File: src/rtl/number_drawer_pkg.sv
// Shared definitions for the number_drawer block: FSM state encoding,
// LFSR tap masks and default sizing.
package number_drawer_pkg;

  // Draw controller states
  typedef enum logic [1:0] {
    IDLE     = 2'd0,
    DRAW     = 2'd1,
    WAIT_REL = 2'd2
  } draw_state_t;

  localparam int DEFAULT_DATA_WIDTH      = 8;
  localparam int DEFAULT_MAX_NUMBER      = 90;
  localparam int DEFAULT_DEBOUNCE_CYCLES = 16;

  // x^8 + x^6 + x^5 + x^4 + 1, taps on bits 7,5,4,3 of a left-shifting register
  localparam logic [7:0] LFSR_TAPS_8 = 8'hB8;

  // Maximal-length Fibonacci tap masks for the supported widths.
  // Bit k of the mask corresponds to polynomial term x^(k+1).
  function automatic logic [31:0] lfsr_taps(input int width);
    logic [31:0] taps;
    case (width)
      3:       taps = 32'h0000_0006;  // x^3+x^2+1
      4:       taps = 32'h0000_000C;  // x^4+x^3+1
      5:       taps = 32'h0000_0014;  // x^5+x^3+1
      6:       taps = 32'h0000_0030;  // x^6+x^5+1
      7:       taps = 32'h0000_0060;  // x^7+x^6+1
      8:       taps = {24'h0, LFSR_TAPS_8};
      9:       taps = 32'h0000_0110;  // x^9+x^5+1
      10:      taps = 32'h0000_0240;  // x^10+x^7+1
      11:      taps = 32'h0000_0500;  // x^11+x^9+1
      12:      taps = 32'h0000_0829;  // x^12+x^6+x^4+x^1+1
      16:      taps = 32'h0000_D008;  // x^16+x^15+x^13+x^4+1
      default: taps = {24'h0, LFSR_TAPS_8};
    endcase
    return taps;
  endfunction

endpackage

File: src/rtl/number_drawer_if.sv
// Control/result bundle between the game controller (master) and the
// number drawer (slave).
interface number_drawer_if #(
  parameter int DATA_WIDTH = 8
);
  logic                  btn_next;
  logic                  new_game;
  logic [DATA_WIDTH-1:0] guessed_number;
  logic                  next_edge;
  logic [DATA_WIDTH-1:0] draw_count;
  logic                  exhausted;
  logic                  busy;

  modport master (
    output btn_next,
    output new_game,
    input  guessed_number,
    input  next_edge,
    input  draw_count,
    input  exhausted,
    input  busy
  );

  modport slave (
    input  btn_next,
    input  new_game,
    output guessed_number,
    output next_edge,
    output draw_count,
    output exhausted,
    output busy
  );
endinterface

File: src/rtl/number_drawer_btn_debounce.sv
// Push-button conditioner: 2-FF synchronizer followed by a stable-high
// counter. Emits a single-cycle press pulse once the synced level has been
// high for DEBOUNCE_CYCLES consecutive cycles; the counter then saturates so
// a held button produces no further pulses.
module btn_debounce #(
  parameter int DEBOUNCE_CYCLES = 16
) (
  input  logic clk,
  input  logic rstn,
  input  logic btn_raw,
  input  logic clear,
  output logic level,
  output logic press
);

  // One count beyond the accept value is the saturation (already fired) state
  localparam int CW = $clog2(DEBOUNCE_CYCLES + 1);

  logic          sync1_reg;
  logic          sync2_reg;
  logic [CW-1:0] count_reg;

  // Bring the asynchronous button into the clock domain
  always_ff @(posedge clk) begin
    if (!rstn) begin
      sync1_reg <= 1'b0;
      sync2_reg <= 1'b0;
    end else begin
      sync1_reg <= btn_raw;
      sync2_reg <= sync1_reg;
    end
  end

  // Count stable-high cycles; any low cycle or a clear restarts the count
  always_ff @(posedge clk) begin
    if (!rstn || clear || !sync2_reg) begin
      count_reg <= '0;
    end else if (count_reg != CW'(DEBOUNCE_CYCLES)) begin
      count_reg <= count_reg + 1'b1;
    end
  end

  assign level = sync2_reg;
  assign press = sync2_reg && (count_reg == CW'(DEBOUNCE_CYCLES - 1));

endmodule

File: src/rtl/number_drawer.sv
// Non-repeating bingo number drawer. A debounced press draws one unused
// value in 1..MAX_NUMBER, presented on guessed_number with a one-cycle
// next_edge strobe. A used-number bitmap prevents repeats until new_game.
// Build option: define NUMBER_DRAWER_SEQ_EN to take candidates from a
// sequential 1..MAX_NUMBER counter instead of the LFSR (deterministic order).
module number_drawer
  import number_drawer_pkg::*;
#(
  parameter int                    DATA_WIDTH      = DEFAULT_DATA_WIDTH,
  parameter int                    MAX_NUMBER      = DEFAULT_MAX_NUMBER,
  parameter int                    DEBOUNCE_CYCLES = DEFAULT_DEBOUNCE_CYCLES,
  parameter logic [DATA_WIDTH-1:0] LFSR_SEED       = DATA_WIDTH'('hA5)
) (
  input  logic           clk,
  input  logic           rstn,
  number_drawer_if.slave bus
);

  localparam int                    DEPTH   = 2 ** DATA_WIDTH;
  localparam logic [DATA_WIDTH-1:0] MAX_VAL = DATA_WIDTH'(MAX_NUMBER);

  draw_state_t           state_reg;
  draw_state_t           state_next;
  logic                  accept;
  logic                  press;
  logic                  btn_level;
  logic [DATA_WIDTH-1:0] candidate;
  logic                  cand_ok;
  logic [DEPTH-1:0]      used_reg;
  logic [DEPTH-1:0]      used_set;
  logic [DATA_WIDTH-1:0] guessed_number_reg;
  logic                  next_edge_reg;
  logic [DATA_WIDTH-1:0] draw_count_reg;
  logic                  exhausted_int;

  btn_debounce #(
    .DEBOUNCE_CYCLES(DEBOUNCE_CYCLES)
  ) u_btn_debounce (
    .clk    (clk),
    .rstn   (rstn),
    .btn_raw(bus.btn_next),
    .clear  (bus.new_game),
    .level  (btn_level),
    .press  (press)
  );

`ifdef NUMBER_DRAWER_SEQ_EN
  logic [DATA_WIDTH-1:0] seq_reg;

  // Sequential candidate: walks 1..MAX_NUMBER only while drawing
  always_ff @(posedge clk) begin
    if (!rstn) begin
      seq_reg <= DATA_WIDTH'(1);
    end else if (state_reg == DRAW) begin
      seq_reg <= (seq_reg == MAX_VAL) ? DATA_WIDTH'(1) : seq_reg + 1'b1;
    end
  end

  assign candidate = seq_reg;
`else
  localparam logic [DATA_WIDTH-1:0] TAP_MASK = DATA_WIDTH'(lfsr_taps(DATA_WIDTH));

  logic [DATA_WIDTH-1:0] lfsr_reg;

  // Free-running Fibonacci LFSR; a non-zero seed keeps it off the zero state
  always_ff @(posedge clk) begin
    if (!rstn) begin
      lfsr_reg <= LFSR_SEED;
    end else begin
      lfsr_reg <= {lfsr_reg[DATA_WIDTH-2:0], ^(lfsr_reg & TAP_MASK)};
    end
  end

  assign candidate = lfsr_reg;
`endif

  assign cand_ok = (candidate != '0) && (candidate <= MAX_VAL) && !used_reg[candidate];

  // Per-value set strobes for the used bitmap
  genvar gi;
  generate
    for (gi = 0; gi < DEPTH; gi++) begin : g_used_set
      assign used_set[gi] = accept && (candidate == DATA_WIDTH'(gi));
    end
  endgenerate

  // Used-number bitmap; cleared as a whole on new_game
  always_ff @(posedge clk) begin
    if (!rstn || bus.new_game) begin
      used_reg <= '0;
    end else begin
      used_reg <= used_reg | used_set;
    end
  end

  // FSM state register
  always_ff @(posedge clk) begin
    if (!rstn) begin
      state_reg <= IDLE;
    end else begin
      state_reg <= state_next;
    end
  end

  // Next-state and accept decode; new_game overrides any press or accept
  always_comb begin
    state_next = state_reg;
    accept     = 1'b0;
    if (bus.new_game) begin
      state_next = IDLE;
    end else begin
      unique case (state_reg)
        IDLE: begin
          if (press) begin
            state_next = exhausted_int ? WAIT_REL : DRAW;
          end
        end
        DRAW: begin
          if (cand_ok) begin
            accept     = 1'b1;
            state_next = WAIT_REL;
          end
        end
        WAIT_REL: begin
          if (!btn_level) begin
            state_next = IDLE;
          end
        end
        default: state_next = IDLE;
      endcase
    end
  end

  // Drawn value and its strobe, aligned on the cycle after the accept
  always_ff @(posedge clk) begin
    if (!rstn) begin
      guessed_number_reg <= '0;
      next_edge_reg      <= 1'b0;
    end else begin
      next_edge_reg <= accept;
      if (accept) begin
        guessed_number_reg <= candidate;
      end
    end
  end

  // Draw counter; cannot pass MAX_NUMBER since DRAW is only entered when not exhausted
  always_ff @(posedge clk) begin
    if (!rstn || bus.new_game) begin
      draw_count_reg <= '0;
    end else if (accept) begin
      draw_count_reg <= draw_count_reg + 1'b1;
    end
  end

  assign exhausted_int      = (draw_count_reg == MAX_VAL);
  assign bus.guessed_number = guessed_number_reg;
  assign bus.next_edge      = next_edge_reg;
  assign bus.draw_count     = draw_count_reg;
  assign bus.exhausted      = exhausted_int;
  assign bus.busy           = (state_reg == DRAW);

endmodule

File: src/flat_wrapper.sv
// flat-port wrapper written by rule: the top's interface ports become plain ports
module number_drawer_flat import number_drawer_pkg::*;
#(
  parameter int                    DATA_WIDTH      = DEFAULT_DATA_WIDTH,
  parameter int                    MAX_NUMBER      = DEFAULT_MAX_NUMBER,
  parameter int                    DEBOUNCE_CYCLES = DEFAULT_DEBOUNCE_CYCLES,
  parameter logic [DATA_WIDTH-1:0] LFSR_SEED       = DATA_WIDTH'('hA5)
)
  (clk, rstn, bus_btn_next, bus_new_game, bus_guessed_number, bus_next_edge, bus_draw_count, bus_exhausted, bus_busy);
  number_drawer_if #(.DATA_WIDTH(DATA_WIDTH)) bus_i ();
  input  logic clk;
  input  logic rstn;
  input wire logic [$bits(bus_i.btn_next)-1:0] bus_btn_next;
  input wire logic [$bits(bus_i.new_game)-1:0] bus_new_game;
  output wire logic [$bits(bus_i.guessed_number)-1:0] bus_guessed_number;
  output wire logic [$bits(bus_i.next_edge)-1:0] bus_next_edge;
  output wire logic [$bits(bus_i.draw_count)-1:0] bus_draw_count;
  output wire logic [$bits(bus_i.exhausted)-1:0] bus_exhausted;
  output wire logic [$bits(bus_i.busy)-1:0] bus_busy;
  assign bus_i.btn_next = bus_btn_next;
  assign bus_i.new_game = bus_new_game;
  assign bus_guessed_number = bus_i.guessed_number;
  assign bus_next_edge = bus_i.next_edge;
  assign bus_draw_count = bus_i.draw_count;
  assign bus_exhausted = bus_i.exhausted;
  assign bus_busy = bus_i.busy;
  number_drawer #(.DATA_WIDTH(DATA_WIDTH), .MAX_NUMBER(MAX_NUMBER), .DEBOUNCE_CYCLES(DEBOUNCE_CYCLES), .LFSR_SEED(LFSR_SEED)) u_core (.clk(clk), .rstn(rstn), .bus(bus_i));
endmodule
File: config.mk
export PLATFORM = ihp-sg13g2
export DESIGN_NAME = number_drawer_flat
export DESIGN_NICKNAME = d
export VERILOG_FILES = /design/src/rtl/number_drawer_pkg.sv /design/src/rtl/number_drawer_if.sv /design/src/rtl/number_drawer_btn_debounce.sv /design/src/rtl/number_drawer.sv /design/src/flat_wrapper.sv
export SDC_FILE = /design/constraint.sdc
export NUM_CORES = 1
export LEC_CHECK = 0
export BUFFER_PORTS_ARGS = -buffer_cell sg13g2_buf_2
export CAP_MARGIN = 20
export CORE_MARGIN = 20
export CORE_UTILIZATION = 50
export CTS_BUF_LIST = sg13g2_buf_8
export CTS_CLUSTER_SIZE = 5
export DETAILED_ROUTE_END_ITERATION = 12
export GPL_ROUTABILITY_DRIVEN = 0
export PLACE_DENSITY = 0.83
export SETUP_SLACK_MARGIN = 0.02
export SYNTH_ARGS = -nofsm -noshare
export SYNTH_HDL_FRONTEND = slang
export SYNTH_SLANG_ARGS = --single-unit
File: constraint.sdc
create_clock -name clk -period 1.6 [get_ports clk]
set_input_delay 0.08 -clock clk [delete_from_list [all_inputs] [get_ports clk]]
set_output_delay 0.08 -clock clk [all_outputs]
set_load 0.03 [all_outputs]
==> metrics.log, run 1 <==
INFO  metric design.die.area = 35900 um^2
INFO  metric report.final.hold_viol_count = 0
INFO  metric skew = 8.393 ps
INFO  metric post_route_cells_drive_above_1_share = 15.01%
INFO  metric post-route-cell-area = 14140 um^2
INFO  metric cp-start-kind = register
INFO  metric regToRegEndpoint = u_core.used_reg[49]
INFO  metric final_net_count = 868
INFO  metric clkSlewWorstSetupHoldPaths = 30 ps
INFO  metric dp.final_hpwl = 15620 um
INFO  metric critical_path.reg2reg.startpoint = u_core.candidate[1]
INFO  metric core-area = 21440 um^2
INFO  metric grt_max_degree = 17
INFO  metric preCtsSetupSlack = -332.3 ps
INFO  metric fmax = 0.5282 GHz
INFO  metric tap-cell-count = 0
INFO  metric placement.io_buffers = 22
INFO  metric area_growth = 26.59%
INFO  metric vdd.ir_drop.worst = 9.213 mV
INFO  metric crit_required = 1760 ps
INFO  metric initial_cell_density_of_the_core = 52.09%
INFO  metric finalSetupTns = -24940 ps
INFO  metric groute.usage.overall = 8.384%
INFO  metric power.density = 573.2 nW/um^2
INFO  metric rows = 38
INFO  metric numCtsBuffers = 49
INFO  metric min_period_over_period = 118.3%
INFO  metric netlist_instances = 616
INFO  metric synth.yosys.seq_area_share = 54.39%
INFO  metric via_density = 5.998
INFO  metric clkSinkCount = 124
INFO  metric tightestPinTransition = 295.1 ps
INFO  metric critical_path.max_fanout = 8
INFO  metric routedWlPerCell = 26.00 um
INFO  metric cp_data_arrival_time = 2050 ps
INFO  metric remaining_drc_errors = 0
INFO  metric postSynthAreaPerCell = 18.13 um^2
INFO  metric clock_tree_from_tritoncts = done
INFO  metric p_total = 8.105 mW
INFO  metric ff2ff_setup_slack = -290 ps
INFO  metric rsz0062_at_grt = true
INFO  metric detailed_place.area = 12590 um^2
INFO  metric clk_root_buffer_cell = sg13g2_buf_8
INFO  metric maxSlewHeadroom = 88.23%
INFO  metric yosysWarningCount = 1
INFO  metric die_w = 189.5 um
INFO  metric synth_flop_cell = sg13g2_dfrbpq_1
INFO  metric crit_end = u_core.used_reg[49]
INFO  metric setup.worst_path.class = register to register
INFO  metric num-fill-cells = 951
INFO  metric grt_pass1_wl = 34730 um
INFO  metric worst_setup_path_end_kind = register
INFO  metric p_leak = 566.5 nW
INFO  metric insertedDiodeCount = 0
INFO  metric routed_wire_length = 22510 um
INFO  metric htree_levels = 5
INFO  metric synth_seq_cells = 124
INFO  metric ys_types = 30
INFO  metric clock_path_buffers = 3
INFO  metric initialDrtViolationCount = 607
INFO  metric route.vias.total = 5194
INFO  metric pin_count = 23
INFO  metric critPathLaunch = u_core.candidate[1]
INFO  metric pins_over_their_fanout_limit = 1
INFO  metric global_route_total_overflow = 0
INFO  metric slew_violations = 0
INFO  metric violated_checks = fanout limit, setup timing
INFO  metric place.detailed.instances = 803
INFO  metric die_h = 189.5 um
INFO  metric final_period_minus_worst_setup_slack = 1893 ps
INFO  metric worstRegToRegCells = 12
INFO  metric run_status = finished with violations
INFO  metric final_antenna_net_count = 0
INFO  metric synth_area = 11170 um^2
INFO  metric largest_register_ffs = 90
INFO  metric maxCapViolations = 0
INFO  metric clk-insertion-delay-late = 300 ps
INFO  metric layout_setup_ws = -293.1 ps
INFO  metric setup_viol = 109
INFO  metric antenna_found_initial = 0
INFO  metric grt_pass1_vias = 5185
INFO  metric detail_route.first_pass.iterations = 7
INFO  metric hp-class = input port to register
INFO  metric post_layout_nonfiller_instances = 866
-- metal layers --
layer   routed length (um)  GRT usage [%]  part of all wire (%)
Metal2               12300          22.89                    55
Metal4                1467         0.2603                   6.5
Metal5                  14              0                 0.062
Metal3                8733          11.72                    39
-- what timing repair did --
action	CTS	global route
endpoints found under the setup margin	109	109
setup buffers	8	6
pin swaps	21	4
endpoints found under the hold margin	1	0
gates resized for setup	35	14
hold buffers	1	0
-- placed cells by master (no fill, tap or decap), types with 2 or more instances in the layout --
master,instances
sg13g2_nor4_1,9
sg13g2_xnor2_1,3
sg13g2_a22oi_1,2
sg13g2_a221oi_1,3
sg13g2_dfrbpq_1,123
sg13g2_buf_2,38
sg13g2_nor3_1,8
sg13g2_and3_1,4
sg13g2_xor2_1,4
sg13g2_nand3_1,15
sg13g2_a21oi_1,14
sg13g2_o21ai_1,92
sg13g2_and2_1,15
sg13g2_nand4_1,16
sg13g2_buf_4,7
sg13g2_or4_1,2
sg13g2_tiehi,124
sg13g2_a21oi_2,2
sg13g2_nor2_1,33
sg13g2_nor2b_1,11
sg13g2_a21o_1,9
sg13g2_nand2b_1,19
sg13g2_mux4_1,13
sg13g2_mux2_1,28
sg13g2_nand2_1,107
sg13g2_inv_1,25
sg13g2_buf_8,77
sg13g2_buf_1,54
-- worst min path at each step --
stage                  from                         endpoint  slack [ps]  cells past startpoint
3_5_place_dp   bus_btn_next  u_core.u_btn_debounce.sync1_reg         240                      2
4_1_cts                rstn              u_core.candidate[3]          50                      3
6_report               rstn              u_core.candidate[3]          60                      3
2_1_floorplan  bus_btn_next  u_core.u_btn_debounce.sync1_reg         170                      1
5_1_grt                rstn              u_core.candidate[3]          60                      3
3_3_place_gp   bus_btn_next  u_core.u_btn_debounce.sync1_reg         240                      2
-- cell families (layout without fill, tap and decap cells) --
logic type	Yosys count	in the layout	share of synthesized area [%]
AO/OA/AOI/OAI	122	122	10.38
XOR/XNOR	7	7	0.9097
buffers and inverters	75	202	6.920
flip-flops	124	124	54.39
multiplexers	41	41	8.983
other	1	124	0.06498
AND/OR/NAND/NOR	246	246	18.36
-- metrics by stage --
step	util [%]	hold WS (ps)
6_report	65.94	61.68
3_5_place_dp	58.70	241.1
3_3_place_gp	58.70	238.0
4_1_cts	65.67	45.33
5_1_grt	65.94	56.13
2_1_floorplan	-	171.3
-- critical path, cell delays in order, from the launching register on --
cell and delay [ps]:
sg13g2_dfrbpq_2 240, sg13g2_buf_8 120, sg13g2_buf_8 80, sg13g2_mux2_1 170
sg13g2_nor2_2 70, sg13g2_nor4_1 60, sg13g2_or4_1 210, sg13g2_a221oi_1 140
sg13g2_buf_2 150, sg13g2_nand4_1 190, sg13g2_buf_4 150, sg13g2_buf_8 80
sg13g2_o21ai_1 90
-- cell usage after synthesis (13+ instances only) --
cell / n / area [um^2]
sg13g2_nor2_1: 34 / 246.8
sg13g2_o21ai_1: 92 / 834.6
sg13g2_nand2b_1: 20 / 181.4
sg13g2_nand2_1: 108 / 783.8
sg13g2_nand3_1: 15 / 136.1
sg13g2_a21oi_1: 16 / 145.2
sg13g2_dfrbpq_1: 124 / 6075
sg13g2_and2_1: 15 / 136.1
sg13g2_buf_1: 28 / 203.2
sg13g2_mux2_1: 28 / 508.0
sg13g2_nand4_1: 16 / 174.2
sg13g2_inv_1: 21 / 114.3
sg13g2_mux4_1: 13 / 495.3
-- area by class of cell --
| cell class | instances | area (um^2) | area share [%] |
|---|---|---|---|
| Clock buffer | 49 | 1156 | 8.174 |
| Clock inverter | 4 | 21.77 | 0.1540 |
| Inverter | 21 | 114.3 | 0.8084 |
| Multi-Input combinational cell | 416 | 4356 | 30.81 |
| Sequential cell | 124 | 6076 | 42.97 |
| Tie cell | 124 | 899.9 | 6.365 |
| Timing Repair Buffer | 128 | 1515 | 10.71 |
-- power by group --
group	internal, mW	switching, mW
Sequential	4.22	0.0205
Clock	2.24	1.08
Combinational	0.286	0.260
Total	6.75	1.36
Power figures use the tool's default switching activity.
==> run 2, diff against run 1 <==
- CORE_UTILIZATION: 50 -> 45
- PLACE_DENSITY: 0.83 -> 0.76
- SLEW_MARGIN: unset -> 40
==> run 2 against run 1 <==
  * The run still ends with fanout limit, setup timing unresolved
  * Combinational power is 0.7% lower
  * Critical path depth up 1
  * Sequential cell count stayed put
  * Via count fell by 0.98%
  * Maximum frequency shrank 2.1%
  * Global-route usage fell by 0.56 points
  * Wire length increased by 0.33%
  * Sequential share of layout area down 0.58 points
  * Die area is 8.7% higher
  * First-iteration DRC count shrank 46%
  * Critical path type unchanged
  * Highest routed layer unchanged
==> metrics.log, run 2 (synthesized netlist as in run 1, its figures left out) <==
INFO  metric run_status = finished with violations
INFO  metric violated_checks = fanout limit, setup timing
INFO  metric post_route_cells_drive_above_1_share = 14.12%
INFO  metric tightestPinTransition = 345.1 ps
INFO  metric routedWlPerCell = 25.73 um
INFO  metric p_total = 8.082 mW
INFO  metric final_period_minus_worst_setup_slack = 1934 ps
INFO  metric regToRegEndpoint = u_core.used_reg[69]
INFO  metric num-fill-cells = 1198
INFO  metric dp.final_hpwl = 16250 um
INFO  metric groute.usage.overall = 7.823%
INFO  metric worstRegToRegCells = 13
INFO  metric insertedDiodeCount = 0
INFO  metric route.vias.total = 5143
INFO  metric via_density = 5.858
INFO  metric placement.io_buffers = 22
INFO  metric pins_over_their_fanout_limit = 1
INFO  metric hp-class = input port to register
INFO  metric htree_levels = 5
INFO  metric routed_wire_length = 22590 um
INFO  metric slew_violations = 0
INFO  metric sequential_cell_area = 6078 um^2
INFO  metric grt_pass1_vias = 5164
INFO  metric design.die.area = 39020 um^2
INFO  metric die_h = 197.5 um
INFO  metric area_growth = 28.36%
INFO  metric numCtsBuffers = 49
INFO  metric initialDrtViolationCount = 327
INFO  metric fmax = 0.5171 GHz
INFO  metric cp_data_arrival_time = 2090 ps
INFO  metric clk-insertion-delay-late = 310 ps
INFO  metric clock_tree_from_tritoncts = done
INFO  metric skew = 6.840 ps
INFO  metric initial_cell_density_of_the_core = 47.06%
INFO  metric global_route_total_overflow = 0
INFO  metric ff2ff_setup_slack = -330 ps
INFO  metric worst_setup_path_end_kind = register
INFO  metric core-area = 23730 um^2
INFO  metric multi_input_logic_area = 4336 um^2
INFO  metric report.final.hold_viol_count = 0
INFO  metric clk_root_buffer_cell = sg13g2_buf_8
INFO  metric grt_max_degree = 17
INFO  metric critPathLaunch = u_core.candidate[1]
INFO  metric final_net_count = 880
INFO  metric largest_register_ffs = 90
INFO  metric p_leak = 688.0 nW
INFO  metric clock_path_buffers = 3
INFO  metric detail_route.first_pass.iterations = 4
INFO  metric die_w = 197.5 um
INFO  metric final_common_cell = sg13g2_tiehi
INFO  metric critical_path.reg2reg.startpoint = u_core.candidate[1]
INFO  metric grt_pass1_wl = 35090 um
INFO  metric maxSlewHeadroom = 86.24%
INFO  metric critical_path.max_fanout = 8
INFO  metric finalHoldWorstSlack = 245.3 ps
INFO  metric rows = 40
INFO  metric setup_viol = 109
INFO  metric crit_end = u_core.used_reg[69]
INFO  metric vdd.ir_drop.worst = 6.470 mV
INFO  metric cp-start-kind = register
INFO  metric remaining_drc_errors = 0
INFO  metric antenna_found_initial = 0
INFO  metric power.density = 563.7 nW/um^2
INFO  metric layout.cells.most_common_list = sg13g2_tiehi (124), sg13g2_dfrbpq_1 (122), sg13g2_nand2_1 (106), sg13g2_o21ai_1 (92), sg13g2_buf_1 (69)
INFO  metric clkSlewWorstSetupHoldPaths = 20 ps
INFO  metric crit_required = 1760 ps
INFO  metric maxCapViolations = 0
INFO  metric tap-cell-count = 0
INFO  metric pin_count = 23
INFO  metric setup.worst_path.class = register to register
INFO  metric layout_setup_ws = -334.0 ps
INFO  metric min_period_over_period = 120.9%
INFO  metric rsz0062_at_grt = true
INFO  metric final_antenna_net_count = 0
INFO  metric clkSinkCount = 124
run 2: worst min path at each step:
stage / startpoint / to / slack [ps] / cells after the start
6_report: bus_new_game / u_core.used_reg[32] / 250 / 4
4_1_cts: bus_new_game / u_core.used_reg[2] / 230 / 5
3_3_place_gp: bus_btn_next / u_core.u_btn_debounce.sync1_reg / 240 / 2
2_1_floorplan: bus_btn_next / u_core.u_btn_debounce.sync1_reg / 170 / 1
3_5_place_dp: bus_btn_next / u_core.u_btn_debounce.sync1_reg / 240 / 2
5_1_grt: bus_new_game / u_core.used_reg[16] / 250 / 4
run 2: per-layer routing:
| layer | routed length [um] | GRT usage (%) | part of all wire (%) |
|---|---|---|---|
| Metal5 | 12 | 0 | 0.053 |
| Metal4 | 906 | 0.1934 | 4.0 |
| Metal3 | 8826 | 11.27 | 39 |
| Metal2 | 12840 | 20.97 | 57 |
run 2: area by class of cell:
type	count	area share (%)
Clock buffer	49	8.061
Clock inverter	4	0.1519
Inverter	21	0.7973
Multi-Input combinational cell	416	30.25
Sequential cell	124	42.39
Tie cell	124	6.277
Timing Repair Buffer	140	12.07
run 2: report_power, final:
part / internal (mW) / total, mW / switching, mW
Combinational: 0.285 / 0.542 / 0.257
Clock: 2.24 / 3.30 / 1.06
Sequential: 4.22 / 4.24 / 0.0196
run 2: through the flow:
| stage | setup TNS (ps) | cell area, um^2 | std cells | setup WS (ps) | util [%] |
|---|---|---|---|---|---|
| after floorplan | -698.2 | 12080 | 739 | -31.67 | - |
| after global placement | -28420 | 12690 | 809 | -309.8 | 53.48 |
| after detailed placement | -27780 | 12690 | 809 | -307.2 | 53.48 |
| after CTS | -22340 | 14220 | 871 | -260.8 | 59.93 |
| after global routing | -39650 | 14340 | 878 | -430.8 | 60.41 |
| final | -30670 | 14340 | 878 | -334.0 | 60.41 |
run 2: timing repair:
item | CTS | global route
setup buffers | 6 | 7
endpoints found under the hold margin | 3 | 0
pin swaps | 16 | 7
setup endpoints to repair | 109 | 109
hold buffers | 3 | 0
resized for setup | 29 | 5
run 2: critical path, stage by stage, from the launching register on:
cell,delay (ps)
sg13g2_dfrbpq_2,210
sg13g2_buf_1,100
sg13g2_buf_2,120
sg13g2_buf_1,140
sg13g2_mux4_1,180
sg13g2_nand2b_1,100
sg13g2_a21oi_1,90
sg13g2_nor3_1,50
sg13g2_a221oi_1,180
sg13g2_buf_4,180
sg13g2_nand3_1,110
sg13g2_buf_4,140
sg13g2_buf_16,90
sg13g2_o21ai_1,100
